This run uses the ASAP7 PDK with modified .lib files. The gates' delay, capacitance and power values were changed, so the results differ from those of the original ASAP7. The other PDK files (.lef, .gds, wire RC) are unchanged.

### src/rtl/hazard_pkg.sv
// hazard_pkg: shared types and helpers for the hazard/forwarding unit.
//   SEL_RF       - forwarding select value meaning "read the register file".
//   fsm_state_e  - load-use stall tracker states.
//   sel_w()      - width of one per-operand forwarding select.
package hazard_pkg;

  localparam int SEL_RF = 0;

  typedef enum logic {
    RUN   = 1'b0,
    STALL = 1'b1
  } fsm_state_e;

  // One code per producer stage plus the register-file code.
  function automatic int sel_w(input int num_stg);
    return $clog2(num_stg + 1);
  endfunction

endpackage

### src/rtl/hazard_forward_unit_if.sv
// hazard_forward_unit_if: bundle between the decode/pipeline control and the
// hazard/forwarding unit.
//   master (pipeline side): drives decode sources, stage destinations, flush;
//                           receives fwd_sel, stall, statistics, hazard_err.
//   slave  (unit side)    : the reverse.
interface hazard_forward_unit_if
  import hazard_pkg::*;
#(
  parameter int REG_AW  = 5,
  parameter int NUM_SRC = 2,
  parameter int NUM_STG = 2,
  parameter int CNT_W   = 16
) ();

  localparam int SEL_W = sel_w(NUM_STG);

  logic                       id_valid;
  logic [NUM_SRC*REG_AW-1:0]  id_src;
  logic [NUM_SRC-1:0]         id_src_used;
  logic [NUM_STG*REG_AW-1:0]  stg_rd;
  logic [NUM_STG-1:0]         stg_wr;
  logic [NUM_STG-1:0]         stg_load;
  logic                       flush;
  logic [NUM_SRC*SEL_W-1:0]   fwd_sel;
  logic                       stall;
  logic [CNT_W-1:0]           stall_cnt;
  logic [CNT_W-1:0]           fwd_cnt;
  logic                       hazard_err;

  modport master (
    output id_valid, id_src, id_src_used, stg_rd, stg_wr, stg_load, flush,
    input  fwd_sel, stall, stall_cnt, fwd_cnt, hazard_err
  );

  modport slave (
    input  id_valid, id_src, id_src_used, stg_rd, stg_wr, stg_load, flush,
    output fwd_sel, stall, stall_cnt, fwd_cnt, hazard_err
  );

endinterface

### src/rtl/hazard_forward_unit_src_match.sv
// src_match: priority comparator for one decode source operand against
// NUM_STG producer stages.
//   valid, used   - instruction is real and this source is read
//   src           - source register address
//   stg_rd/wr/load- per-stage destination, write-enable, load flag
//   sel           - EX-time select of the youngest matching producer (0 = RF)
//   load_haz      - that winning producer is a load whose data is not ready
module src_match
  import hazard_pkg::*;
#(
  parameter int REG_AW   = 5,
  parameter int NUM_STG  = 2,
  parameter int LOAD_LAT = 1,
  parameter int SEL_W    = sel_w(NUM_STG)
) (
  input  logic                      valid,
  input  logic                      used,
  input  logic [REG_AW-1:0]         src,
  input  logic [NUM_STG*REG_AW-1:0] stg_rd,
  input  logic [NUM_STG-1:0]        stg_wr,
  input  logic [NUM_STG-1:0]        stg_load,
  output logic [SEL_W-1:0]          sel,
  output logic                      load_haz
);

  // Walk from the oldest stage to the youngest so the youngest match is the
  // last one written and therefore wins. A matching non-load younger than a
  // load hides the load, since only the winning producer's readiness matters.
  always_comb begin
    // NOTE: every output gets a default before any conditional assignment so
    // no path leaves it unassigned and no latch is inferred.
    sel      = SEL_W'(SEL_RF);
    load_haz = 1'b0;
    for (int k = NUM_STG - 1; k >= 0; k--) begin
      if (valid && used && stg_wr[k] &&
          (stg_rd[k*REG_AW +: REG_AW] != '0) &&
          (stg_rd[k*REG_AW +: REG_AW] == src)) begin
        sel      = SEL_W'(k + 1);
        load_haz = stg_load[k] && (k < LOAD_LAT);
      end
    end
  end

endmodule

### src/rtl/hazard_forward_unit.sv
// hazard_forward_unit: registered per-operand forwarding selects for the
// instruction entering EX, combinational load-use stall, saturating stall and
// forward statistics, and a sticky watchdog for over-long stalls.
//   clk    - rising-edge clock
//   rst_n  - synchronous active-low reset
//   bus    - slave side of hazard_forward_unit_if (decode sources, stage
//            destinations, flush in; fwd_sel, stall, counters, hazard_err out)
module hazard_forward_unit
  import hazard_pkg::*;
#(
  parameter int REG_AW   = 5,
  parameter int NUM_SRC  = 2,
  parameter int NUM_STG  = 2,
  parameter int LOAD_LAT = 1,
  parameter int CNT_W    = 16
) (
  input  logic                 clk,
  input  logic                 rst_n,
  hazard_forward_unit_if.slave bus
);

  localparam int SEL_W = sel_w(NUM_STG);
  // Run length only has to reach LOAD_LAT+1; it saturates beyond that.
  localparam int RUN_W = $clog2(LOAD_LAT + 2);

  logic [NUM_SRC*SEL_W-1:0] sel_raw;
  logic [NUM_SRC*SEL_W-1:0] sel_next;
  logic [NUM_SRC-1:0]       load_haz;
  logic                     stall;

  logic [NUM_SRC*SEL_W-1:0] fwd_sel_q;
  logic [CNT_W-1:0]         stall_cnt_q;
  logic [CNT_W-1:0]         fwd_cnt_q;
  logic                     hazard_err_q;

  fsm_state_e               state_q, state_d;
  logic [RUN_W-1:0]         run_len_q, run_len_d;
  logic                     err_set;

  for (genvar i = 0; i < NUM_SRC; i++) begin : g_src
    src_match #(
      .REG_AW   (REG_AW),
      .NUM_STG  (NUM_STG),
      .LOAD_LAT (LOAD_LAT),
      .SEL_W    (SEL_W)
    ) u_src_match (
      .valid    (bus.id_valid),
      .used     (bus.id_src_used[i]),
      .src      (bus.id_src[i*REG_AW +: REG_AW]),
      .stg_rd   (bus.stg_rd),
      .stg_wr   (bus.stg_wr),
      .stg_load (bus.stg_load),
      .sel      (sel_raw[i*SEL_W +: SEL_W]),
      .load_haz (load_haz[i])
    );
  end

  // Flush discards the decode instruction, so it cannot cause a stall.
  assign stall = rst_n && !bus.flush && (|load_haz);

  // A bubble, a flushed slot or an empty slot reads the register file.
  assign sel_next = (stall || bus.flush || !bus.id_valid) ? '0 : sel_raw;

  always_comb begin
    state_d   = state_q;
    run_len_d = run_len_q;
    err_set   = 1'b0;
    if (bus.flush) begin
      state_d   = RUN;
      run_len_d = '0;
    end else begin
      case (state_q)
        RUN: begin
          if (stall) begin
            state_d   = STALL;
            run_len_d = RUN_W'(1);
          end
        end
        STALL: begin
          if (stall) begin
            err_set = (run_len_q >= RUN_W'(LOAD_LAT));
            if (run_len_q != '1) run_len_d = run_len_q + 1'b1;
          end else begin
            state_d   = RUN;
            run_len_d = '0;
          end
        end
        default: begin
          state_d   = RUN;
          run_len_d = '0;
        end
      endcase
    end
  end

  // NOTE: sequential state uses non-blocking assignments so every register
  // samples pre-edge values regardless of statement order.
  always_ff @(posedge clk) begin
    if (!rst_n) begin
      state_q      <= RUN;
      run_len_q    <= '0;
      fwd_sel_q    <= '0;
      stall_cnt_q  <= '0;
      fwd_cnt_q    <= '0;
      hazard_err_q <= 1'b0;
    end else begin
      state_q      <= state_d;
      run_len_q    <= run_len_d;
      fwd_sel_q    <= sel_next;
      hazard_err_q <= hazard_err_q | err_set;
      if (stall && (stall_cnt_q != '1)) stall_cnt_q <= stall_cnt_q + 1'b1;
      if ((|sel_next) && (fwd_cnt_q != '1)) fwd_cnt_q <= fwd_cnt_q + 1'b1;
    end
  end

  assign bus.fwd_sel    = fwd_sel_q;
  assign bus.stall      = stall;
  assign bus.stall_cnt  = stall_cnt_q;
  assign bus.fwd_cnt    = fwd_cnt_q;
  assign bus.hazard_err = hazard_err_q;

endmodule

### src/flat_wrapper.sv
// flat-port wrapper written by rule: the top's interface ports become plain ports
module hazard_forward_unit_flat import hazard_pkg::*;
#(
  parameter int REG_AW   = 5,
  parameter int NUM_SRC  = 2,
  parameter int NUM_STG  = 2,
  parameter int LOAD_LAT = 1,
  parameter int CNT_W    = 16
)
  (clk, rst_n, bus_id_valid, bus_id_src, bus_id_src_used, bus_stg_rd, bus_stg_wr, bus_stg_load, bus_flush, bus_fwd_sel, bus_stall, bus_stall_cnt, bus_fwd_cnt, bus_hazard_err);
  hazard_forward_unit_if #(.REG_AW(REG_AW), .NUM_SRC(NUM_SRC), .NUM_STG(NUM_STG), .CNT_W(CNT_W)) bus_i ();
  input  logic clk;
  input  logic rst_n;
  input wire logic [$bits(bus_i.id_valid)-1:0] bus_id_valid;
  input wire logic [$bits(bus_i.id_src)-1:0] bus_id_src;
  input wire logic [$bits(bus_i.id_src_used)-1:0] bus_id_src_used;
  input wire logic [$bits(bus_i.stg_rd)-1:0] bus_stg_rd;
  input wire logic [$bits(bus_i.stg_wr)-1:0] bus_stg_wr;
  input wire logic [$bits(bus_i.stg_load)-1:0] bus_stg_load;
  input wire logic [$bits(bus_i.flush)-1:0] bus_flush;
  output wire logic [$bits(bus_i.fwd_sel)-1:0] bus_fwd_sel;
  output wire logic [$bits(bus_i.stall)-1:0] bus_stall;
  output wire logic [$bits(bus_i.stall_cnt)-1:0] bus_stall_cnt;
  output wire logic [$bits(bus_i.fwd_cnt)-1:0] bus_fwd_cnt;
  output wire logic [$bits(bus_i.hazard_err)-1:0] bus_hazard_err;
  assign bus_i.id_valid = bus_id_valid;
  assign bus_i.id_src = bus_id_src;
  assign bus_i.id_src_used = bus_id_src_used;
  assign bus_i.stg_rd = bus_stg_rd;
  assign bus_i.stg_wr = bus_stg_wr;
  assign bus_i.stg_load = bus_stg_load;
  assign bus_i.flush = bus_flush;
  assign bus_fwd_sel = bus_i.fwd_sel;
  assign bus_stall = bus_i.stall;
  assign bus_stall_cnt = bus_i.stall_cnt;
  assign bus_fwd_cnt = bus_i.fwd_cnt;
  assign bus_hazard_err = bus_i.hazard_err;
  hazard_forward_unit #(.REG_AW(REG_AW), .NUM_SRC(NUM_SRC), .NUM_STG(NUM_STG), .LOAD_LAT(LOAD_LAT), .CNT_W(CNT_W)) u_core (.clk(clk), .rst_n(rst_n), .bus(bus_i));
endmodule
### config.mk
export PLATFORM = asap7
export DESIGN_NAME = hazard_forward_unit_flat
export DESIGN_NICKNAME = d
export VERILOG_FILES = /design/src/rtl/hazard_pkg.sv /design/src/rtl/hazard_forward_unit_if.sv /design/src/rtl/hazard_forward_unit_src_match.sv /design/src/rtl/hazard_forward_unit.sv /design/src/flat_wrapper.sv
export SDC_FILE = /design/constraint.sdc
export NUM_CORES = 1
export LEC_CHECK = 0
export BUFFER_PORTS_ARGS = -buffer_cell BUFx2_ASAP7_75t_R
export CAP_MARGIN = 20
export CELL_PAD_IN_SITES_DETAIL_PLACEMENT = 0
export CELL_PAD_IN_SITES_GLOBAL_PLACEMENT = 1
export CORE_UTILIZATION = 46
export CORNER = WC
export DETAILED_ROUTE_END_ITERATION = 6
export HOLD_SLACK_MARGIN = 5.0
export PLACE_DENSITY = 0.94
export SYNTH_ARGS = -nofsm -noshare
export SYNTH_HDL_FRONTEND = slang
export SYNTH_SLANG_ARGS = --single-unit
export TNS_END_PERCENT = 50
export WC_NLDM_LIB_FILES = /design/modified/asap7sc7p5t_AO_RVT_SS_nldm_211120.lib /design/modified/asap7sc7p5t_INVBUF_RVT_SS_nldm_220122.lib /design/modified/asap7sc7p5t_OA_RVT_SS_nldm_211120.lib /design/modified/asap7sc7p5t_SIMPLE_RVT_SS_nldm_211120.lib /design/modified/asap7sc7p5t_SEQ_RVT_SS_nldm_220123.lib
### constraint.sdc
# times in ps, capacitances in fF
create_clock -name clk -period 1073 [get_ports clk]
set_input_delay 214.6 -clock clk [delete_from_list [all_inputs] [get_ports clk]]
set_output_delay 214.6 -clock clk [all_outputs]
set_load 10 [all_outputs]
### asap7_excerpts/config.mk
# Excerpt of asap7/config.mk
# The design's config.mk overrides what is set with ?=.
export DONT_USE_CELLS          = *x1p*_ASAP7* *xp*_ASAP7*
export DONT_USE_CELLS          += SDF* ICG*
export MIN_ROUTING_LAYER       ?= M2
export MIN_CLK_ROUTING_LAYER   ?= M4
export MAX_ROUTING_LAYER       ?= M7
### asap7_excerpts/tech.lef
# Excerpt of asap7/lef/asap7_tech_1x_201209.lef
LAYER M1
  TYPE ROUTING ;
  DIRECTION VERTICAL ;
  PITCH 0.036 ;
  WIDTH 0.018 ;
END M1
LAYER M2
  TYPE ROUTING ;
  DIRECTION HORIZONTAL ;
  WIDTH 0.018 ;
  PITCH 0.045 0.036 ;
END M2
LAYER M3
  TYPE ROUTING ;
  DIRECTION VERTICAL ;
  PITCH 0.036 ;
  WIDTH 0.018 ;
END M3
LAYER M4
  TYPE ROUTING ;
  DIRECTION HORIZONTAL ;
  PITCH 0.048 ;
  WIDTH 0.024 ;
END M4
LAYER M5
  TYPE ROUTING ;
  DIRECTION VERTICAL ;
  PITCH 0.048 ;
  WIDTH 0.024 ;
END M5
LAYER M6
  TYPE ROUTING ;
  DIRECTION HORIZONTAL ;
  PITCH 0.064 ;
  WIDTH 0.032 ;
END M6
LAYER M7
  TYPE ROUTING ;
  DIRECTION VERTICAL ;
  PITCH 0.064 ;
  WIDTH 0.032 ;
  TYPE ROUTING ;
  DIRECTION VERTICAL ;
END M7
# Excerpt of asap7/lef/asap7sc7p5t_28_R_1x_220121a.lef
SITE asap7sc7p5t
  CLASS CORE ;
  SIZE 0.054 BY 0.270 ;
END asap7sc7p5t
### asap7_excerpts/setRC.tcl
# Excerpt of asap7/setRC.tcl
# kohm/um and fF/um, for estimates until the routed wires are extracted.
set_layer_rc -layer M2 -resistance 4.62311E-02 -capacitance 1.84542E-01
set_layer_rc -layer M3 -resistance 3.63251E-02 -capacitance 1.53955E-01
set_layer_rc -layer M4 -resistance 2.03083E-02 -capacitance 1.89434E-01
set_layer_rc -layer M5 -resistance 1.93005E-02 -capacitance 1.71593E-01
set_layer_rc -layer M6 -resistance 1.18619E-02 -capacitance 1.76146E-01
set_layer_rc -layer M7 -resistance 1.25311E-02 -capacitance 1.47030E-01
set_wire_rc -signal -resistance 3.23151E-02 -capacitance 1.73323E-01
set_wire_rc -clock -resistance 5.13971E-02 -capacitance 1.44549E-01
### asap7_excerpts/modified/cells.lib
/* modified .lib (not the original values) */
/* An excerpt, not the whole library; the values are the modified ones that the flow read. Cells:
   for some kinds of gate, the type with the most total area after synthesis of run 1. Some cells of
   the worst setup path after layout of run 1 are included. Delay tables are given for some arcs of
   that path, cut to the rows and columns near its slews and loads. Of an arc's conditions, only
   those that set its delay on the path are kept. The other tables are samples, cut to their first
   index points. All files have the units and conditions of the first. Other cells, attributes and
   tables are omitted. */
/* /design/modified/asap7sc7p5t_AO_RVT_SS_nldm_211120.lib (modified) */
library (asap7sc7p5t_AO_RVT_SS_nldm_211120) {
  delay_model : table_lookup;
  capacitive_load_unit (1,ff);
  leakage_power_unit : "1pW";
  time_unit : "1ps";
  voltage_unit : "1V";
  input_threshold_pct_fall : 50;
  input_threshold_pct_rise : 50;
  nom_voltage : 0.63;
  output_threshold_pct_fall : 50;
  output_threshold_pct_rise : 50;
  slew_lower_threshold_pct_fall : 10;
  slew_lower_threshold_pct_rise : 10;
  slew_upper_threshold_pct_fall : 90;
  slew_upper_threshold_pct_rise : 90;
  lu_table_template (delay_template_7x7_x1) {
    variable_1 : input_net_transition;
    variable_2 : total_output_net_capacitance;
  }
  cell (AO22x1_ASAP7_75t_R) {
    area : 0.13122;
    pin (Y) {
      direction : output;
      function : "(A1 * A2) + (B1 * B2)";
      max_capacitance : 46.08;
      timing () {
        related_pin : "A1";
        timing_sense : positive_unate;
        timing_type : combinational;
        when : "(A2 * !B1 * B2)";
        cell_rise (delay_template_7x7_x1) {
          index_1 ("40, 80");
          index_2 ("1.44, 2.88, 5.76");
          values ( \
            "53.5864, 65.4853, 87.7847", \
            "63.4651, 75.516, 97.9463" \
          );
        }
      }
    }
    pin (A1) {
      direction : input;
      capacitance : 0.389105;
      rise_capacitance : 0.389105;
      fall_capacitance : 0.387539;
    }
    pin (A2) {
      direction : input;
      capacitance : 0.42636;
      rise_capacitance : 0.4237;
      fall_capacitance : 0.42636;
    }
    pin (B1) {
      direction : input;
      capacitance : 0.414187;
      rise_capacitance : 0.414187;
      fall_capacitance : 0.408829;
    }
    pin (B2) {
      direction : input;
      capacitance : 0.442827;
      rise_capacitance : 0.442827;
      fall_capacitance : 0.442622;
    }
  }
  cell (AO31x2_ASAP7_75t_R) {
    area : 0.23328;
    leakage_power () {
      value : 1527.26;
    }
    pin (Y) {
      direction : output;
      function : "(A1 * A2 * A3) + (B)";
      max_capacitance : 92.16;
    }
    pin (A1) {
      direction : input;
      capacitance : 1.14783;
      rise_capacitance : 1.13818;
      fall_capacitance : 1.14783;
    }
    pin (A2) {
      direction : input;
      capacitance : 1.06648;
      rise_capacitance : 1.06648;
      fall_capacitance : 1.06385;
    }
    pin (A3) {
      direction : input;
      capacitance : 1.05603;
      rise_capacitance : 1.05603;
      fall_capacitance : 1.05085;
    }
    pin (B) {
      direction : input;
      capacitance : 0.962326;
      rise_capacitance : 0.962326;
      fall_capacitance : 0.961856;
    }
  }
}
/* /design/modified/asap7sc7p5t_INVBUF_RVT_SS_nldm_220122.lib (modified) */
library (asap7sc7p5t_INVBUF_RVT_SS_nldm_211120) {
  lu_table_template (delay_template_7x7_x1) {
    variable_1 : input_net_transition;
    variable_2 : total_output_net_capacitance;
  }
  cell (BUFx2_ASAP7_75t_R) {
    area : 0.0729;
    leakage_power () {
      value : 1169.26;
    }
    pin (Y) {
      direction : output;
      function : "A";
      max_capacitance : 92.16;
      timing () {
        related_pin : "A";
        timing_sense : positive_unate;
        timing_type : combinational;
        cell_rise (delay_template_7x7_x1) {
          index_1 ("40, 80");
          index_2 ("5.76, 11.52");
          values ( \
            "53.2246, 72.389", \
            "64.0061, 83.3056" \
          );
        }
        cell_fall (delay_template_7x7_x1) {
          index_1 ("5, 10");
          index_2 ("1.44, 2.88, 5.76, 11.52");
          values ( \
            "28.5209, 33.3074, 41.444, 56.3396", \
            "30.2225, 34.9936, 43.1418, 58.0524" \
          );
        }
      }
    }
    pin (A) {
      direction : input;
      capacitance : 0.52676;
      rise_capacitance : 0.52676;
      fall_capacitance : 0.52663;
    }
  }
  cell (INVx1_ASAP7_75t_R) {
    area : 0.04374;
    leakage_power () {
      value : 438.438;
    }
    pin (Y) {
      direction : output;
      function : "!A";
      max_capacitance : 46.08;
      timing () {
        related_pin : "A";
        timing_sense : negative_unate;
        timing_type : combinational;
        cell_rise (delay_template_7x7_x1) {
          index_1 ("40, 80");
          index_2 ("0.72, 1.44, 2.88");
          values ( \
            "21.9828, 29.2406, 40.2273", \
            "29.1356, 39.2416, 54.4172" \
          );
        }
      }
    }
    pin (A) {
      direction : input;
      capacitance : 0.526677;
      rise_capacitance : 0.526677;
      fall_capacitance : 0.526082;
    }
  }
}
/* /design/modified/asap7sc7p5t_OA_RVT_SS_nldm_211120.lib (modified) */
library (asap7sc7p5t_OA_RVT_SS_nldm_211120) {
  lu_table_template (delay_template_7x7_x1) {
    variable_1 : input_net_transition;
    variable_2 : total_output_net_capacitance;
  }
  power_lut_template (power_template_7x7_x1) {
    variable_1 : input_transition_time;
    variable_2 : total_output_net_capacitance;
  }
  cell (OA211x2_ASAP7_75t_R) {
    area : 0.11664;
    leakage_power () {
      value : 1840.67;
    }
    pin (Y) {
      direction : output;
      function : "(A1 * B * C) + (A2 * B * C)";
      max_capacitance : 92.16;
      timing () {
        related_pin : "A1";
        timing_sense : positive_unate;
        timing_type : combinational;
        cell_rise (delay_template_7x7_x1) {
          index_1 ("5, 10, 20");
          index_2 ("1.44, 2.88, 5.76");
          values ( \
            "37.8339, 44.3584, 55.2799", \
            "39.2214, 45.7299, 56.6646", \
            "42.1827, 48.7102, 59.6258" \
          );
        }
      }
      internal_power () {
        related_pin : "C";
        when : "(!A1 * A2 * B)";
        rise_power (power_template_7x7_x1) {
          index_1 ("5, 10, 20");
          index_2 ("1.44, 2.88");
          values ( \
            "0.171603, 0.1761", \
            "0.170796, 0.175306", \
            "0.169375, 0.174243" \
          );
        }
      }
    }
    pin (A1) {
      direction : input;
      capacitance : 0.371065;
      rise_capacitance : 0.369044;
      fall_capacitance : 0.371065;
    }
    pin (A2) {
      direction : input;
      capacitance : 0.39475;
      rise_capacitance : 0.39475;
      fall_capacitance : 0.394381;
    }
    pin (B) {
      direction : input;
      capacitance : 0.299252;
      rise_capacitance : 0.299252;
      fall_capacitance : 0.295147;
    }
    pin (C) {
      direction : input;
      capacitance : 0.307628;
      rise_capacitance : 0.307628;
      fall_capacitance : 0.301981;
    }
  }
}
/* /design/modified/asap7sc7p5t_SIMPLE_RVT_SS_nldm_211120.lib (modified) */
library (asap7sc7p5t_SIMPLE_RVT_SS_nldm_211120) {
  lu_table_template (delay_template_7x7_x1) {
    variable_1 : input_net_transition;
    variable_2 : total_output_net_capacitance;
  }
  power_lut_template (power_template_7x7_x1) {
    variable_1 : input_transition_time;
    variable_2 : total_output_net_capacitance;
  }
  cell (AND3x1_ASAP7_75t_R) {
    area : 0.08748;
    leakage_power () {
      value : 859.446;
    }
    pin (Y) {
      direction : output;
      function : "(A * B * C)";
      max_capacitance : 46.08;
    }
    pin (A) {
      direction : input;
      capacitance : 0.570615;
      rise_capacitance : 0.568928;
      fall_capacitance : 0.570615;
    }
    pin (B) {
      direction : input;
      capacitance : 0.531578;
      rise_capacitance : 0.531578;
      fall_capacitance : 0.522063;
    }
    pin (C) {
      direction : input;
      capacitance : 0.530757;
      rise_capacitance : 0.530757;
      fall_capacitance : 0.519403;
    }
  }
  cell (AND4x1_ASAP7_75t_R) {
    area : 0.10206;
    pin (Y) {
      direction : output;
      function : "(A * B * C * D)";
      max_capacitance : 46.08;
      timing () {
        related_pin : "C";
        timing_sense : positive_unate;
        timing_type : combinational;
        cell_rise (delay_template_7x7_x1) {
          index_1 ("10, 20");
          index_2 ("2.88, 5.76");
          values ( \
            "52.8066, 69.6413", \
            "54.5637, 71.3924" \
          );
        }
      }
    }
    pin (A) {
      direction : input;
      capacitance : 0.575183;
      rise_capacitance : 0.574499;
      fall_capacitance : 0.575183;
    }
    pin (B) {
      direction : input;
      capacitance : 0.531379;
      rise_capacitance : 0.531379;
      fall_capacitance : 0.522217;
    }
    pin (C) {
      direction : input;
      capacitance : 0.527601;
      rise_capacitance : 0.527601;
      fall_capacitance : 0.516847;
    }
    pin (D) {
      direction : input;
      capacitance : 0.54754;
      rise_capacitance : 0.54754;
      fall_capacitance : 0.535394;
    }
  }
  cell (NAND2x1_ASAP7_75t_R) {
    area : 0.08748;
    leakage_power () {
      value : 407.96;
    }
    pin (Y) {
      direction : output;
      function : "(!A) + (!B)";
      max_capacitance : 46.08;
    }
    pin (A) {
      direction : input;
      capacitance : 0.804662;
      rise_capacitance : 0.804662;
      fall_capacitance : 0.776405;
    }
    pin (B) {
      direction : input;
      capacitance : 0.804266;
      rise_capacitance : 0.804186;
      fall_capacitance : 0.804266;
    }
  }
  cell (NAND2x2_ASAP7_75t_R) {
    area : 0.1458;
    pin (Y) {
      direction : output;
      function : "(!A) + (!B)";
      max_capacitance : 92.16;
      timing () {
        related_pin : "A";
        timing_sense : negative_unate;
        timing_type : combinational;
        cell_fall (delay_template_7x7_x1) {
          index_1 ("80, 160");
          index_2 ("5.76, 11.52, 23.04");
          values ( \
            "38.5807, 53.9867, 80.794", \
            "49.7172, 69.5906, 100.921" \
          );
        }
      }
    }
    pin (A) {
      direction : input;
      capacitance : 1.55836;
      rise_capacitance : 1.55836;
      fall_capacitance : 1.50539;
    }
    pin (B) {
      direction : input;
      capacitance : 1.66253;
      rise_capacitance : 1.66253;
      fall_capacitance : 1.66052;
    }
  }
  cell (NOR2x1_ASAP7_75t_R) {
    area : 0.08748;
    leakage_power () {
      value : 527.487;
    }
    pin (Y) {
      direction : output;
      function : "(!A * !B)";
      max_capacitance : 46.08;
      timing () {
        related_pin : "A";
        timing_sense : negative_unate;
        timing_type : combinational;
        cell_rise (delay_template_7x7_x1) {
          index_1 ("5, 10, 20");
          index_2 ("0.72, 1.44");
          values ( \
            "15.6181, 20.8262", \
            "17.446, 22.6928", \
            "20.6105, 25.8964" \
          );
        }
      }
    }
    pin (A) {
      direction : input;
      capacitance : 1.05303;
      rise_capacitance : 1.02266;
      fall_capacitance : 1.05303;
    }
    pin (B) {
      direction : input;
      capacitance : 1.07033;
      rise_capacitance : 1.07033;
      fall_capacitance : 1.0684;
    }
  }
  cell (OR4x1_ASAP7_75t_R) {
    area : 0.10206;
    leakage_power () {
      value : 392.521;
    }
    pin (Y) {
      direction : output;
      function : "(A) + (B) + (C) + (D)";
      max_capacitance : 46.08;
      timing () {
        related_pin : "A";
        timing_sense : positive_unate;
        timing_type : combinational;
        cell_rise (delay_template_7x7_x1) {
          index_1 ("5, 10, 20");
          index_2 ("0.72, 1.44, 2.88");
          values ( \
            "25.7132, 32.2222, 44.692", \
            "28.2128, 34.723, 47.2608", \
            "32.9289, 39.4527, 51.8455" \
          );
        }
      }
    }
    pin (A) {
      direction : input;
      capacitance : 0.598307;
      rise_capacitance : 0.598307;
      fall_capacitance : 0.595264;
    }
    pin (B) {
      direction : input;
      capacitance : 0.55067;
      rise_capacitance : 0.543759;
      fall_capacitance : 0.55067;
    }
    pin (C) {
      direction : input;
      capacitance : 0.546321;
      rise_capacitance : 0.537783;
      fall_capacitance : 0.546321;
    }
    pin (D) {
      direction : input;
      capacitance : 0.566942;
      rise_capacitance : 0.556514;
      fall_capacitance : 0.566942;
    }
  }
  cell (XNOR2x2_ASAP7_75t_R) {
    area : 0.16038;
    leakage_power () {
      value : 1344.78;
    }
    pin (Y) {
      direction : output;
      function : "(A * B) + (!A * !B)";
      max_capacitance : 92.16;
      timing () {
        related_pin : "A";
        timing_sense : negative_unate;
        timing_type : combinational;
        when : "!B";
        cell_rise (delay_template_7x7_x1) {
          index_1 ("20, 40");
          index_2 ("1.44, 2.88, 5.76");
          values ( \
            "57.3101, 63.6611, 75.3276", \
            "62.8162, 69.1636, 80.8469" \
          );
        }
      }
      internal_power () {
        related_pin : "B";
        when : "!A";
        rise_power (power_template_7x7_x1) {
          index_1 ("5, 10, 20");
          index_2 ("1.44, 2.88, 5.76");
          values ( \
            "0.265679, 0.26947, 0.273139", \
            "0.263248, 0.266959, 0.270642", \
            "0.26085, 0.264582, 0.268284" \
          );
        }
      }
    }
    pin (A) {
      direction : input;
      capacitance : 1.12774;
      rise_capacitance : 1.12672;
      fall_capacitance : 1.12774;
    }
    pin (B) {
      direction : input;
      capacitance : 1.07349;
      rise_capacitance : 1.07349;
      fall_capacitance : 0.96706;
    }
  }
}
/* /design/modified/asap7sc7p5t_SEQ_RVT_SS_nldm_220123.lib (modified) */
library (asap7sc7p5t_SEQ_RVT_SS_nldm_220123) {
  lu_table_template (delay_template_7x7) {
    variable_1 : input_net_transition;
    variable_2 : total_output_net_capacitance;
  }
  power_lut_template (passive_power_template_7x1) {
    variable_1 : input_transition_time;
  }
  cell (DFFHQNx1_ASAP7_75t_R) {
    area : 0.2916;
    leakage_power () {
      value : 1479.67;
    }
    pin (QN) {
      direction : output;
      function : "IQN";
      max_capacitance : 46.08;
      timing () {
        related_pin : "CLK";
        timing_sense : non_unate;
        timing_type : rising_edge;
        cell_rise (delay_template_7x7) {
          index_1 ("5, 10");
          index_2 ("0.72, 1.44");
          values ( \
            "68.8935, 76.5347", \
            "70.7005, 78.3365" \
          );
        }
      }
    }
    pin (CLK) {
      direction : input;
      capacitance : 0.513634;
      rise_capacitance : 0.513552;
      fall_capacitance : 0.513634;
      internal_power () {
        when : "(!D * !QN)";
        fall_power (passive_power_template_7x1) {
          index_1 ("5, 10");
          values ( \
            "0.419711, 0.417755" \
          );
        }
      }
    }
    pin (D) {
      direction : input;
      capacitance : 0.603435;
      rise_capacitance : 0.603435;
      fall_capacitance : 0.596456;
    }
    ff (IQN,IQNN) {
      clocked_on : "CLK";
      next_state : "!D";
    }
  }
}
# results with the modified .lib
# ---- Use of the excerpt's cells after synthesis of run 1
# lib_cell count area_um2
set synth_cells_by_type {}
lappend synth_cells_by_type {DFFHQNx1 40 11.664}
lappend synth_cells_by_type {XNOR2x2 21 3.368}
lappend synth_cells_by_type {OA211x2 23 2.683}
lappend synth_cells_by_type {AND3x1 21 1.837}
lappend synth_cells_by_type {INVx1 41 1.793}
lappend synth_cells_by_type {BUFx2 20 1.458}
lappend synth_cells_by_type {OR4x1 11 1.123}
lappend synth_cells_by_type {AO31x2 4 0.933}
lappend synth_cells_by_type {AND4x1 9 0.919}
lappend synth_cells_by_type {NOR2x1 10 0.875}
lappend synth_cells_by_type {NAND2x1 8 0.700}
lappend synth_cells_by_type {NAND2x2 1 0.146}
lappend synth_cells_by_type {AO22x1 1 0.131}
lappend synth_cells_by_type {{other types (21)} 103 11.577}
lappend synth_cells_by_type {{all cells} 313 39.206}

# ---- Cell delays on the worst setup path of the routed design of run 1
# With extracted wires. A load is pins plus wire; the timer also models wire resistance, so a delay can differ from the table's value at that load.
dict set report layout_launch {
  path_kind {input to output}
  input_arrival_ps 214.6
}
# lib_cell arc edge_in_out input_wire_delay_ps input_transition_ps load_cap_fF arc_delay_ps out_arrival_ps
set layout_arcs {}
lappend layout_arcs {BUFx2 {A -> Y} {fall -> fall} 0.0 0.1 3.22 32.5 247.1}
lappend layout_arcs {XNOR2x2 {A -> Y} {fall -> rise} 0.2 24.7 0.61 54.9 302.3}
lappend layout_arcs {AND4x1 {C -> Y} {rise -> rise} 0.0 16.9 3.51 57.6 359.9}
lappend layout_arcs {AO22x1 {A1 -> Y} {rise -> rise} 0.3 53.6 5.55 89.3 449.5}
lappend layout_arcs {NAND2x2 {A -> Y} {rise -> fall} 0.6 105.5 7.32 46.4 496.5}
lappend layout_arcs {INVx1 {A -> Y} {fall -> rise} 0.5 55.5 2.22 39.8 536.8}
lappend layout_arcs {BUFx2 {A -> Y} {rise -> rise} 0.2 50.0 10.19 70.0 607.0}
dict set report layout_path_end {
  arrival_ps 608.3
  t_required_ps 858.4
  slack_ps 250.1
}

# results with the modified .lib
==> flow_metrics.tcl, run 1 <==
set metrics [dict create \
    powerDensity_nw_per_um2 1280 \
    reg2reg_from "u_core.bus.stall_cnt[0]" \
    xor_xnor_cell_area_share_of_the_yosys_netlist 0.0859 \
    core_area_sq_um 81.8 \
    timing.final.crit_share 0.767 \
    dr_iter_0_viols 114 \
    portBuffers 66 \
    design_area_sq_um 43.7 \
    area_growth_syn_to_layout_pct 11.4 \
    status "completed" \
    capturing_element_of_the_worst_setup_path "bus_stall" \
    synth.net_count 343 \
    worstPathMaxFanout 9 \
    worstSetupEndpointType "output pin" \
    master_cell_of_the_clock_root_buffer "BUFx2_ASAP7_75t_R" \
    clock_tree_from_tritoncts "built" \
    die_area_sq_um 126 \
    synthesis.instances 313 \
    insertedDiodeCount 0 \
    reg2reg_setup_slack_ps 362 \
    totalNegativeSetupSlack_ps 0 \
    detail_route.wirelength.m2_microns 280 \
    die_x_microns 11.2 \
    clock_latency_ps 89 \
    synth-async-reset-ratio 0 \
    setup.worst_path.class "primary input to output pin" \
    final_net_count 382 \
    maximum_level_of_the_cts_h_tree 2 \
    final_global_route_overflow_total 0 \
    clock_sink_count 40 \
    total_leakage_power_nw 321 \
    vdd.ir_drop.worst_mv 0.324 \
    min_path_type "flip-flop to flip-flop" \
    crit-reg2reg-capture "u_core.bus.stall_cnt[14]" \
    dpl-instance-area_sq_um 43.1 \
    routabilityCongestion 0.531 \
    drt_pass_1_iters 4 \
    setup_repair_bufs_after_cts 0 \
    io_pins 68 \
    period_needed_ps 823 \
    drt-wirelength-per-cell_microns 1.78 \
    syn_area_sq_um 39.2 \
    synth_cell_types 34 \
    average_cell_area_after_synthesis_sq_um 0.125 \
    layout_common_cells "BUFx2_ASAP7_75t_R, INVx1_ASAP7_75t_R, DFFHQNx1_ASAP7_75t_R" \
    synth_seq_cells 40 \
    post_route_cells_drive_above_1_share 0.440 \
    synth_seq_area_share 0.298 \
    final.setup_skew_ps 9.20 \
    worstPathRequired_ps 858 \
    max_freq_mhz 1220 \
    cts.hold.buffers_added 0 \
    timing.max_slew.rel_slack 0.343 \
    placedCellCount 411 \
    start_util 0.479 \
    synth_comb_area_leader "simple AND/OR/NAND/NOR gates" \
    grt_util_overall 0.0730 \
    detailroute.wirelength.m3_microns 358 \
    drcViolationCount 0 \
    cap_viol_max_count 0 \
    rsz0062_at_grt "no" \
    floorplan.rows 33 \
    via_per_inst 6.81 \
    total_power_w 0.0000558 \
    slew_viol_final 0 \
    worst_hold_slack_ps 82.9 \
    first_pass_grt_wire_length_mm 1.20 \
    final_common_cell "BUFx2_ASAP7_75t_R" \
    setup-violations-final 0 \
    yosys_most_used_dff "DFFHQNx1_ASAP7_75t_R" \
    hold_viol 0 \
    synth_fa_ha_area_frac 0 \
    route.final.wire_length_microns 743 \
    tritoncts.num_buffers 5 \
    post_cts_resize_count 0 \
    timing.reg2reg.worst_path_depth 7 \
    arrival_worst_endpoint_ps 608 \
    clock_tree.buffer_depth 2 \
    die-height_microns 11.2 \
    crit_path_start "bus_stg_rd[3]" \
    detailroute.wirelength.m4_microns 72 \
    drtAntennaViolNets 0 \
    grt_pass1_vias 2779 \
    synth_compound_area_frac 0.236 \
    pin_count_of_the_biggest_net_entering_global_routing 35 \
    via_count 2848 \
    worst_slew_pin_slew_ps 210 \
    synth.yosys.warnings 1 \
    dp_hpwl_microns 579 \
    clkSlewWorstSetupHoldPaths_ps 66 \
    synthSimpleGateAreaFrac 0.258 \
    startpoint_type "primary input" \
    finalNonFillerCells 418 \
]
-- cell type report --
type / count / area, sq um
multi-input combinational: 195 / 22.7
sequential: 40 / 11.7
fill: 469 / 38.1
clock buffer: 5 / 0.365
clock inverter: 2 / 0.175
inverter: 43 / 1.91
tap: 66 / 1.92
timing repair buffer: 67 / 4.88
-- critical path, stage by stage --
cell and delay [ps]:
BUFx2_ASAP7_75t_R 33, XNOR2x2_ASAP7_75t_R 55, AND4x1_ASAP7_75t_R 58, AO22x1_ASAP7_75t_R 89
NAND2x2_ASAP7_75t_R 46, INVx1_ASAP7_75t_R 40, BUFx2_ASAP7_75t_R 70
-- routing by layer --
layer | part of all wire | global-route usage | vias to the layer above
M7 | 0 | 0 | -
M6 | 0 | 0 | 0
M5 | 0.043 | 0.0255 | 0
M4 | 0.097 | 0.0294 | 34
M3 | 0.48 | 0.149 | 152
M2 | 0.38 | 0.152 | 1502
M1 | - | - | 1160
-- registers in the layout (all words and copies together), names as in the netlist --
signal	cells
u_core.bus.fwd_cnt	16
u_core.bus.stall_cnt	16
u_core.bus.fwd_sel	4
u_core.run_len_q	2
u_core.bus.hazard_err	1
u_core.state_q	1
-- how the worst min path moves through the flow --
stage | startpoint | endpoint | cells past startpoint
finish | u_core.bus.hazard_err | u_core.bus.hazard_err | 1
global route | u_core.bus.hazard_err | u_core.bus.hazard_err | 1
CTS | u_core.bus.hazard_err | u_core.bus.hazard_err | 1
detailed placement | u_core.bus.hazard_err | u_core.bus.hazard_err | 1
global placement | u_core.bus.hazard_err | u_core.bus.hazard_err | 1
floorplan | u_core.bus.hazard_err | u_core.bus.hazard_err | 1
-- cells in the mapped netlist, drive strengths merged (6+ instances only) --
cell type | instances | area, sq um
AND2 | 6 | 0.525
AND3 | 21 | 1.84
AND4 | 9 | 0.919
AO21 | 10 | 0.875
BUF | 35 | 2.89
DFFHQN | 40 | 11.7
INV | 43 | 1.91
NAND2 | 9 | 0.846
NOR2 | 10 | 0.875
OA21 | 14 | 1.43
OA211 | 23 | 2.68
OAI21 | 8 | 0.933
OR2 | 6 | 0.525
OR3 | 9 | 0.787
OR4 | 13 | 1.36
OR5 | 6 | 0.700
XNOR2 | 21 | 3.37
-- per-stage QoR --
stage           util  worst slack, ps
2_1_floorplan      -              319
3_3_place_gp   0.527              252
3_5_place_dp   0.527              250
4_1_cts        0.534              249
5_1_grt        0.534              235
6_report       0.534              250
-- kinds of logic (layout without fill, tap and decap cells) --
family | after synthesis | in the layout
flops | 40 | 40
xor+xnor | 21 | 21
simple gates | 100 | 100
compound gates | 74 | 74
buf+inv | 78 | 117
-- power by group --
part           switching [W]  leakage [nW]  internal, W    total, W
registers       0.0000000149          47.0    0.0000321   0.0000322
clock network      0.0000128          4.68   0.00000355   0.0000164
logic             0.00000385           269   0.00000311  0.00000723
total              0.0000167           321    0.0000388   0.0000558
Power figures use the tool's default switching activity.
==> run 2: changes to the inputs <==
--- a/config.mk
+++ b/config.mk
@@ -5,15 +5,16 @@
 export SDC_FILE = /design/constraint.sdc
 export NUM_CORES = 1
 export LEC_CHECK = 0
+export ABC_AREA = 1
 export BUFFER_PORTS_ARGS = -buffer_cell BUFx2_ASAP7_75t_R
 export CAP_MARGIN = 20
 export CELL_PAD_IN_SITES_DETAIL_PLACEMENT = 0
 export CELL_PAD_IN_SITES_GLOBAL_PLACEMENT = 1
-export CORE_UTILIZATION = 46
+export CORE_UTILIZATION = 39
 export CORNER = WC
 export DETAILED_ROUTE_END_ITERATION = 6
 export HOLD_SLACK_MARGIN = 5.0
-export PLACE_DENSITY = 0.94
+export PLACE_DENSITY = 0.85
 export SYNTH_ARGS = -nofsm -noshare
 export SYNTH_HDL_FRONTEND = slang
 export SYNTH_SLANG_ARGS = --single-unit
==> constraint.sdc (replaced) <==
# times in ps, capacitances in fF
create_clock -name clk -period 755 [get_ports clk]
set_input_delay 151 -clock clk [delete_from_list [all_inputs] [get_ports clk]]
set_output_delay 151 -clock clk [all_outputs]
set_load 10 [all_outputs]
# results with the modified .lib
==> run 2 against run 1 <==
Net effect: combinational power rose by 98%; flip-flop and latch count unchanged; sequential share of layout area is 4.9 points lower; synthesized cell count rose by 31%; largest cell class unchanged; global-route usage decreased by 0.74 points.
==> flow_metrics.tcl, run 2 <==
set metrics [dict create \
    via_per_inst 5.93 \
    synth_common_cells "INVx1_ASAP7_75t_R, NAND2x1_ASAP7_75t_R, OAI21x1_ASAP7_75t_R, AND3x1_ASAP7_75t_R, DFFHQNx1_ASAP7_75t_R" \
    worstSetupEndpointType "output pin" \
    cts.hold.buffers_added 0 \
    cap_viol_max_count 0 \
    drt-wirelength-per-cell_microns 1.57 \
    syn_area_sq_um 47.1 \
    timing.max_slew.rel_slack 0.148 \
    synth_seq_cells 40 \
    grt_util_overall 0.0656 \
    synth.top_cell.area_share 0.248 \
    synth_cell_types 37 \
    fin_util 0.455 \
    routabilityCongestion 0.536 \
    final-seq-area_sq_um 11.7 \
    die_area_sq_um 169 \
    dr_iter_0_viols 53 \
    powerDensity_nw_per_um2 1580 \
    pin_count_of_the_biggest_net_entering_global_routing 28 \
    maximum_level_of_the_cts_h_tree 2 \
    finalNonFillerCells 551 \
    yosys_most_used_dff "DFFHQNx1_ASAP7_75t_R" \
    total_leakage_power_nw 372 \
    critical-path-slowest-cell "BUFx2_ASAP7_75t_R" \
    cells_along_the_critical_path "BUFx2 > INVx2 > NAND2x1 > NAND2x1 > NOR2x1 > NAND2x2 > NOR2x2 > OAI21x1 > INVx2 > BUFx2" \
    final.setup_skew_ps 4.72 \
    detail_route.wirelength.m2_microns 338 \
    setup_repair_bufs_after_cts 0 \
    insertedDiodeCount 0 \
    clock_sink_count 40 \
    worstPathRequired_ps 604 \
    synth.net_count 439 \
    max_freq_mhz 1530 \
    setup.worst_path.class "primary input to output pin" \
    synth_top_cell_by_area "DFFHQNx1_ASAP7_75t_R" \
    worstPathMaxFanout 6 \
    start_util 0.400 \
    clkSlewWorstSetupHoldPaths_ps 37 \
    timing.final.crit_share 0.864 \
    status "completed" \
    dp_hpwl_microns 713 \
    die_x_microns 13.0 \
    grt_pass1_vias 3347 \
    tritoncts.num_buffers 5 \
    floorplan.rows 40 \
    multiInputGateArea_sq_um 29.3 \
    crit_path_max_incr_delay_ps 69 \
    route.final.wire_length_microns 866 \
    cell_with_the_most_instances_after_synthesis "INVx1_ASAP7_75t_R" \
    highest_layer "M5" \
    worst_slew_pin_slew_ps 273 \
    area_growth_syn_to_layout_pct 13.8 \
    die-height_microns 13.0 \
    post_route_cells_drive_above_1_share 0.321 \
    clock_tree.buffer_depth 2 \
    filler_cell_count 636 \
    synth_seq_area_share 0.248 \
    arrival_worst_endpoint_ps 501 \
    clock_tree_from_tritoncts "built" \
    clock_latency_ps 85 \
    average_cell_area_after_synthesis_sq_um 0.115 \
    portBuffers 66 \
    master_cell_of_the_clock_root_buffer "BUFx4_ASAP7_75t_R" \
    drtAntennaViolNets 0 \
    final_net_count 501 \
    synth.top_cells.by_area "DFFHQNx1_ASAP7_75t_R, OAI21x1_ASAP7_75t_R, NAND2x1_ASAP7_75t_R" \
    hold_viol 0 \
    final_global_route_overflow_total 0 \
    core_area_sq_um 118 \
    synth-async-reset-ratio 0 \
    layout_common_cells "INVx1_ASAP7_75t_R, BUFx2_ASAP7_75t_R, NAND2x1_ASAP7_75t_R" \
    placedCellCount 544 \
    synth.yosys.warnings 1 \
    drt_pass_1_iters 2 \
    period_needed_ps 652 \
    min_path_type "flip-flop to flip-flop" \
    final_common_cell "INVx1_ASAP7_75t_R" \
    drcViolationCount 0 \
    totalNegativeSetupSlack_ps 0 \
    startpoint_type "primary input" \
    rsz0062_at_grt "no" \
    detailroute.wirelength.m3_microns 424 \
    vdd.ir_drop.worst_mv 1.10 \
    first_pass_grt_wire_length_mm 1.46 \
    post_cts_resize_count 0 \
    via_count 3270 \
    synthesis.instances 409 \
    setup-violations-final 0 \
    io_pins 68 \
    detailroute.wirelength.m4_microns 73 \
    slew_viol_final 0 \
]
==> run 2: path summary, 6_finish.rpt <==
| check | startpoint | end | slack (ps) | depth (start not counted) |
|---|---|---|---|---|
| worst min register to register | u_core.bus.stall_cnt[14] | u_core.bus.stall_cnt[14] | 91 | 2 |
| worst min-delay path | u_core.bus.stall_cnt[14] | u_core.bus.stall_cnt[14] | 91 | 2 |
| worst max-delay path | bus_stg_rd[0] | bus_stall | 103 | 10 |
| worst max register to register | u_core.bus.stall_cnt[0] | u_core.bus.stall_cnt[12] | 193 | 10 |
==> run 2: stage by stage <==
stage | cell area, sq um | total power (W) | worst slack, ps | hold slack, ps
2_1_floorplan | 47.1 | 0.0000580 | 200 | 88.0
3_3_place_gp | 52.9 | 0.0000621 | 104 | 91.3
3_5_place_dp | 52.9 | 0.0000622 | 101 | 91.2
4_1_cts | 53.6 | 0.0000853 | 101 | 91.6
5_1_grt | 53.6 | 0.0000874 | 79.6 | 96.3
6_report | 53.6 | 0.0000845 | 103 | 90.8
==> run 2: logic make-up (layout without fill, tap and decap cells) <==
family	count (synthesis)	in the layout	synth area share
and+or+nand+nor	163	163	0.357
buffers and inverters	109	171	0.129
AOI/OAI and AO/OA	70	70	0.174
DFF	40	40	0.248
xor gates and xnor gates	27	27	0.0923
==> run 2: critical path: cells and delay by family <==
| kind | cells | cell delay (ps) |
|---|---|---|
| and+or+nand+nor | 5 | 117 |
| buffers and inverters | 4 | 175 |
| AOI/OAI and AO/OA | 1 | 55 |
==> run 2: final cells by class <==
type / count / area share
clock inverter: 2 / 0.00218
timing repair buffer: 69 / 0.0939
tap: 80 / 0.0435
inverter: 95 / 0.0855
multi-input combinational: 260 / 0.548
clock buffer: 5 / 0.00953
sequential: 40 / 0.218
==> run 2: per-layer routing <==
layer / GRT usage / up-vias
M3: 0.136 / 125
M2: 0.136 / 1707
M6: 0 / 0
M5: 0.0200 / 0
M4: 0.0270 / 32
M1: - / 1406
M7: 0 / -
==> run 2: report_power, final <==
group           total, W  switching (W)  internal, W
Combinational  0.0000143     0.00000823   0.00000580
Sequential     0.0000458   0.0000000648    0.0000457
Clock          0.0000244      0.0000171   0.00000730
==> run 3: changes to the inputs <==
--- a/config.mk
+++ b/config.mk
@@ -6,13 +6,13 @@
 export NUM_CORES = 1
 export LEC_CHECK = 0
 export ABC_AREA = 1
-export BUFFER_PORTS_ARGS = -buffer_cell BUFx2_ASAP7_75t_R
 export CAP_MARGIN = 20
 export CELL_PAD_IN_SITES_DETAIL_PLACEMENT = 0
 export CELL_PAD_IN_SITES_GLOBAL_PLACEMENT = 1
-export CORE_UTILIZATION = 39
+export CORE_UTILIZATION = 44
 export CORNER = WC
 export DETAILED_ROUTE_END_ITERATION = 6
+export DONT_BUFFER_PORTS = 1
 export HOLD_SLACK_MARGIN = 5.0
 export PLACE_DENSITY = 0.85
 export SYNTH_ARGS = -nofsm -noshare
# results with the modified .lib
==> run 3 against run 2 <==
Net effect: highest routed layer unchanged; hold slack lost 43 ps; via count down 3.2%; largest cell class unchanged; clock skew rose by 3.4 ps; sequential power hardly changed; critical path type unchanged; critical endpoint unchanged; flip-flop and latch count is the same; register-to-register slack got worse by 2 ps; die area shrank 9.7%; critical path depth down 2; non-clock buffer count shrank 56; global-route usage rose by 0.60 points; cell area is 7.9% lower.
==> flow_metrics.tcl, run 3 (synthesis gave the netlist of run 2 again) <==
set metrics [dict create \
    die_x_microns 12.3 \
    startpoint_type "primary input" \
    clock_sink_count 40 \
    grt_pass1_vias 3055 \
    layout_common_cells "INVx1_ASAP7_75t_R, NAND2x1_ASAP7_75t_R, OAI21x1_ASAP7_75t_R" \
    dr_iter_0_viols 19 \
    hold_viol 0 \
    grtUsagem2 0.156 \
    drcViolationCount 0 \
    finalNonFillerCells 492 \
    post_route_cells_drive_above_1_share 0.231 \
    route.final.wire_length_microns 864 \
    gr-usage-m3 0.140 \
    powerDensity_nw_per_um2 1610 \
    post_cts_resize_count 0 \
    totalNegativeSetupSlack_ps 0 \
    arrival_worst_endpoint_ps 418 \
    grt_util_overall 0.0716 \
    first_pass_grt_wire_length_mm 1.42 \
    total_leakage_power_nw 316 \
    setup.worst_path.class "primary input to output pin" \
    portBuffers 0 \
    routabilityCongestion 0.561 \
    placedCellCount 484 \
    slew_viol_final 0 \
    timing.reg2reg.worst_path_depth 12 \
    dp_hpwl_microns 687 \
    cells_along_the_critical_path "INVx2 > NAND2x1 > NAND2x1 > NOR2x1 > NAND2x2 > NOR2x2 > OAI21x1 > INVx2" \
    setup_slack_ps 186 \
    period_needed_ps 569 \
    final.setup_skew_ps 8.12 \
    clkSlewWorstSetupHoldPaths_ps 66 \
    die_area_sq_um 152 \
    min_path_type "primary input to flip-flop" \
    worstSetupEndpointType "output pin" \
    status "completed" \
    core_area_sq_um 106 \
    clock_latency_ps 89 \
    max_freq_mhz 1760 \
    start_util 0.445 \
    worstPathMaxFanout 6 \
    io_pins 68 \
    via_per_inst 6.43 \
    clock_tree.buffer_depth 2 \
    worst_slew_pin_slew_ps 288 \
    filler_cell_count 583 \
    critical-path-slowest-cell "INVx2_ASAP7_75t_R" \
    crit_path_start "bus_id_src[1]" \
    final_global_route_overflow_total 0 \
    drtAntennaViolNets 0 \
    cap_viol_max_count 0 \
    master_cell_of_the_clock_root_buffer "BUFx2_ASAP7_75t_R" \
    capturing_element_of_the_worst_setup_path "bus_stall" \
    clock_tree_from_tritoncts "built" \
    insertedDiodeCount 0 \
    final_common_cell "INVx1_ASAP7_75t_R" \
    most_congested_layer_reported_by_global_routing "M2" \
    final_net_count 445 \
    drt-wirelength-per-cell_microns 1.76 \
    via_count 3165 \
    vdd.ir_drop.worst_mv 0.901 \
    worstPathRequired_ps 604 \
    rsz0062_at_grt "no" \
    tritoncts.num_buffers 5 \
    floorplan.rows 38 \
    grt.m4_usage 0.0352 \
    area_growth_syn_to_layout_pct 4.77 \
    setup-violations-final 0 \
    maximum_level_of_the_cts_h_tree 2 \
    crit-reg2reg-capture "u_core.bus.stall_cnt[1]" \
    timing.final.crit_share 0.753 \
    timing.hold.worst_path_depth 1 \
    setup_repair_bufs_after_cts 0 \
    drt_pass_1_iters 4 \
    cts.hold.buffers_added 0 \
    place_worst_setup_slack_ps 151 \
    pin_count_of_the_biggest_net_entering_global_routing 29 \
    timing.max_slew.rel_slack 0.100 \
    reg2reg_setup_slack_ps 190 \
    crit_path_max_incr_delay_ps 76 \
    die-height_microns 12.3 \
    reg2reg_from "u_core.bus.stall_cnt[2]" \
]
run 3: cell count changes in the layout (fill, tap and decap cells not counted):
cell / delta
INVx2_ASAP7_75t_R: -1
BUFx4_ASAP7_75t_R: -5
INVx3_ASAP7_75t_R: +2
BUFx2_ASAP7_75t_R: -51
run 3: report_power, final:
group | switching (W) | leakage, nW | internal (W)
clock | 0.0000185 | 4.68 | 0.00000507
sequential | 0.0000000656 | 47.0 | 0.0000457
combinational | 0.00000513 | 264 | 0.00000471
total | 0.0000237 | 316 | 0.0000555
run 3: metrics by stage:
| stage | util | instance area (sq um) | total power (W) | hold WS, ps |
|---|---|---|---|---|
| 2_1_floorplan | - | 47.1 | 0.0000580 | 88.0 |
| 5_1_grt | 0.466 | 49.3 | 0.0000822 | 37.1 |
| 6_report | 0.466 | 49.3 | 0.0000795 | 48.1 |
| 3_5_place_dp | 0.461 | 48.7 | 0.0000579 | 92.5 |
| 4_1_cts | 0.466 | 49.3 | 0.0000801 | 42.0 |
| 3_3_place_gp | 0.461 | 48.7 | 0.0000578 | 91.6 |
run 3: final cells by class:
type	instances	area (sq um)	share of cell area
Multi-Input combinational cell	260	29.3	0.595
Sequential cell	40	11.7	0.237
Inverter	95	4.58	0.0928
Tap cell	76	2.22	0.0449
Timing Repair Buffer	13	0.948	0.0192
Clock buffer	5	0.365	0.00739
Clock inverter	3	0.204	0.00414
run 3: worst min-delay path by stage:
stage | startpoint | end | slack, ps
4_1_cts | rst_n | u_core.bus.stall_cnt[10] | 42
2_1_floorplan | u_core.bus.stall_cnt[14] | u_core.bus.stall_cnt[14] | 88
5_1_grt | rst_n | u_core.bus.stall_cnt[14] | 37
3_5_place_dp | u_core.bus.stall_cnt[14] | u_core.bus.stall_cnt[14] | 92
3_3_place_gp | u_core.bus.stall_cnt[14] | u_core.bus.stall_cnt[14] | 92
6_report | rst_n | u_core.bus.stall_cnt[14] | 48
run 3: critical path: cells and delay by family:
kind / cells / cell delay, ps
AO/OA/AOI/OAI: 1 / 52
buffers and inverters: 2 / 89
AND/OR/NAND/NOR: 5 / 122
run 3: per-layer routing:
layer | wire (microns) | part of all wire
M2 | 336 | 0.39
M3 | 400 | 0.46
M4 | 96 | 0.11
M5 | 30 | 0.035
M6 | 0 | 0
M7 | 0 | 0
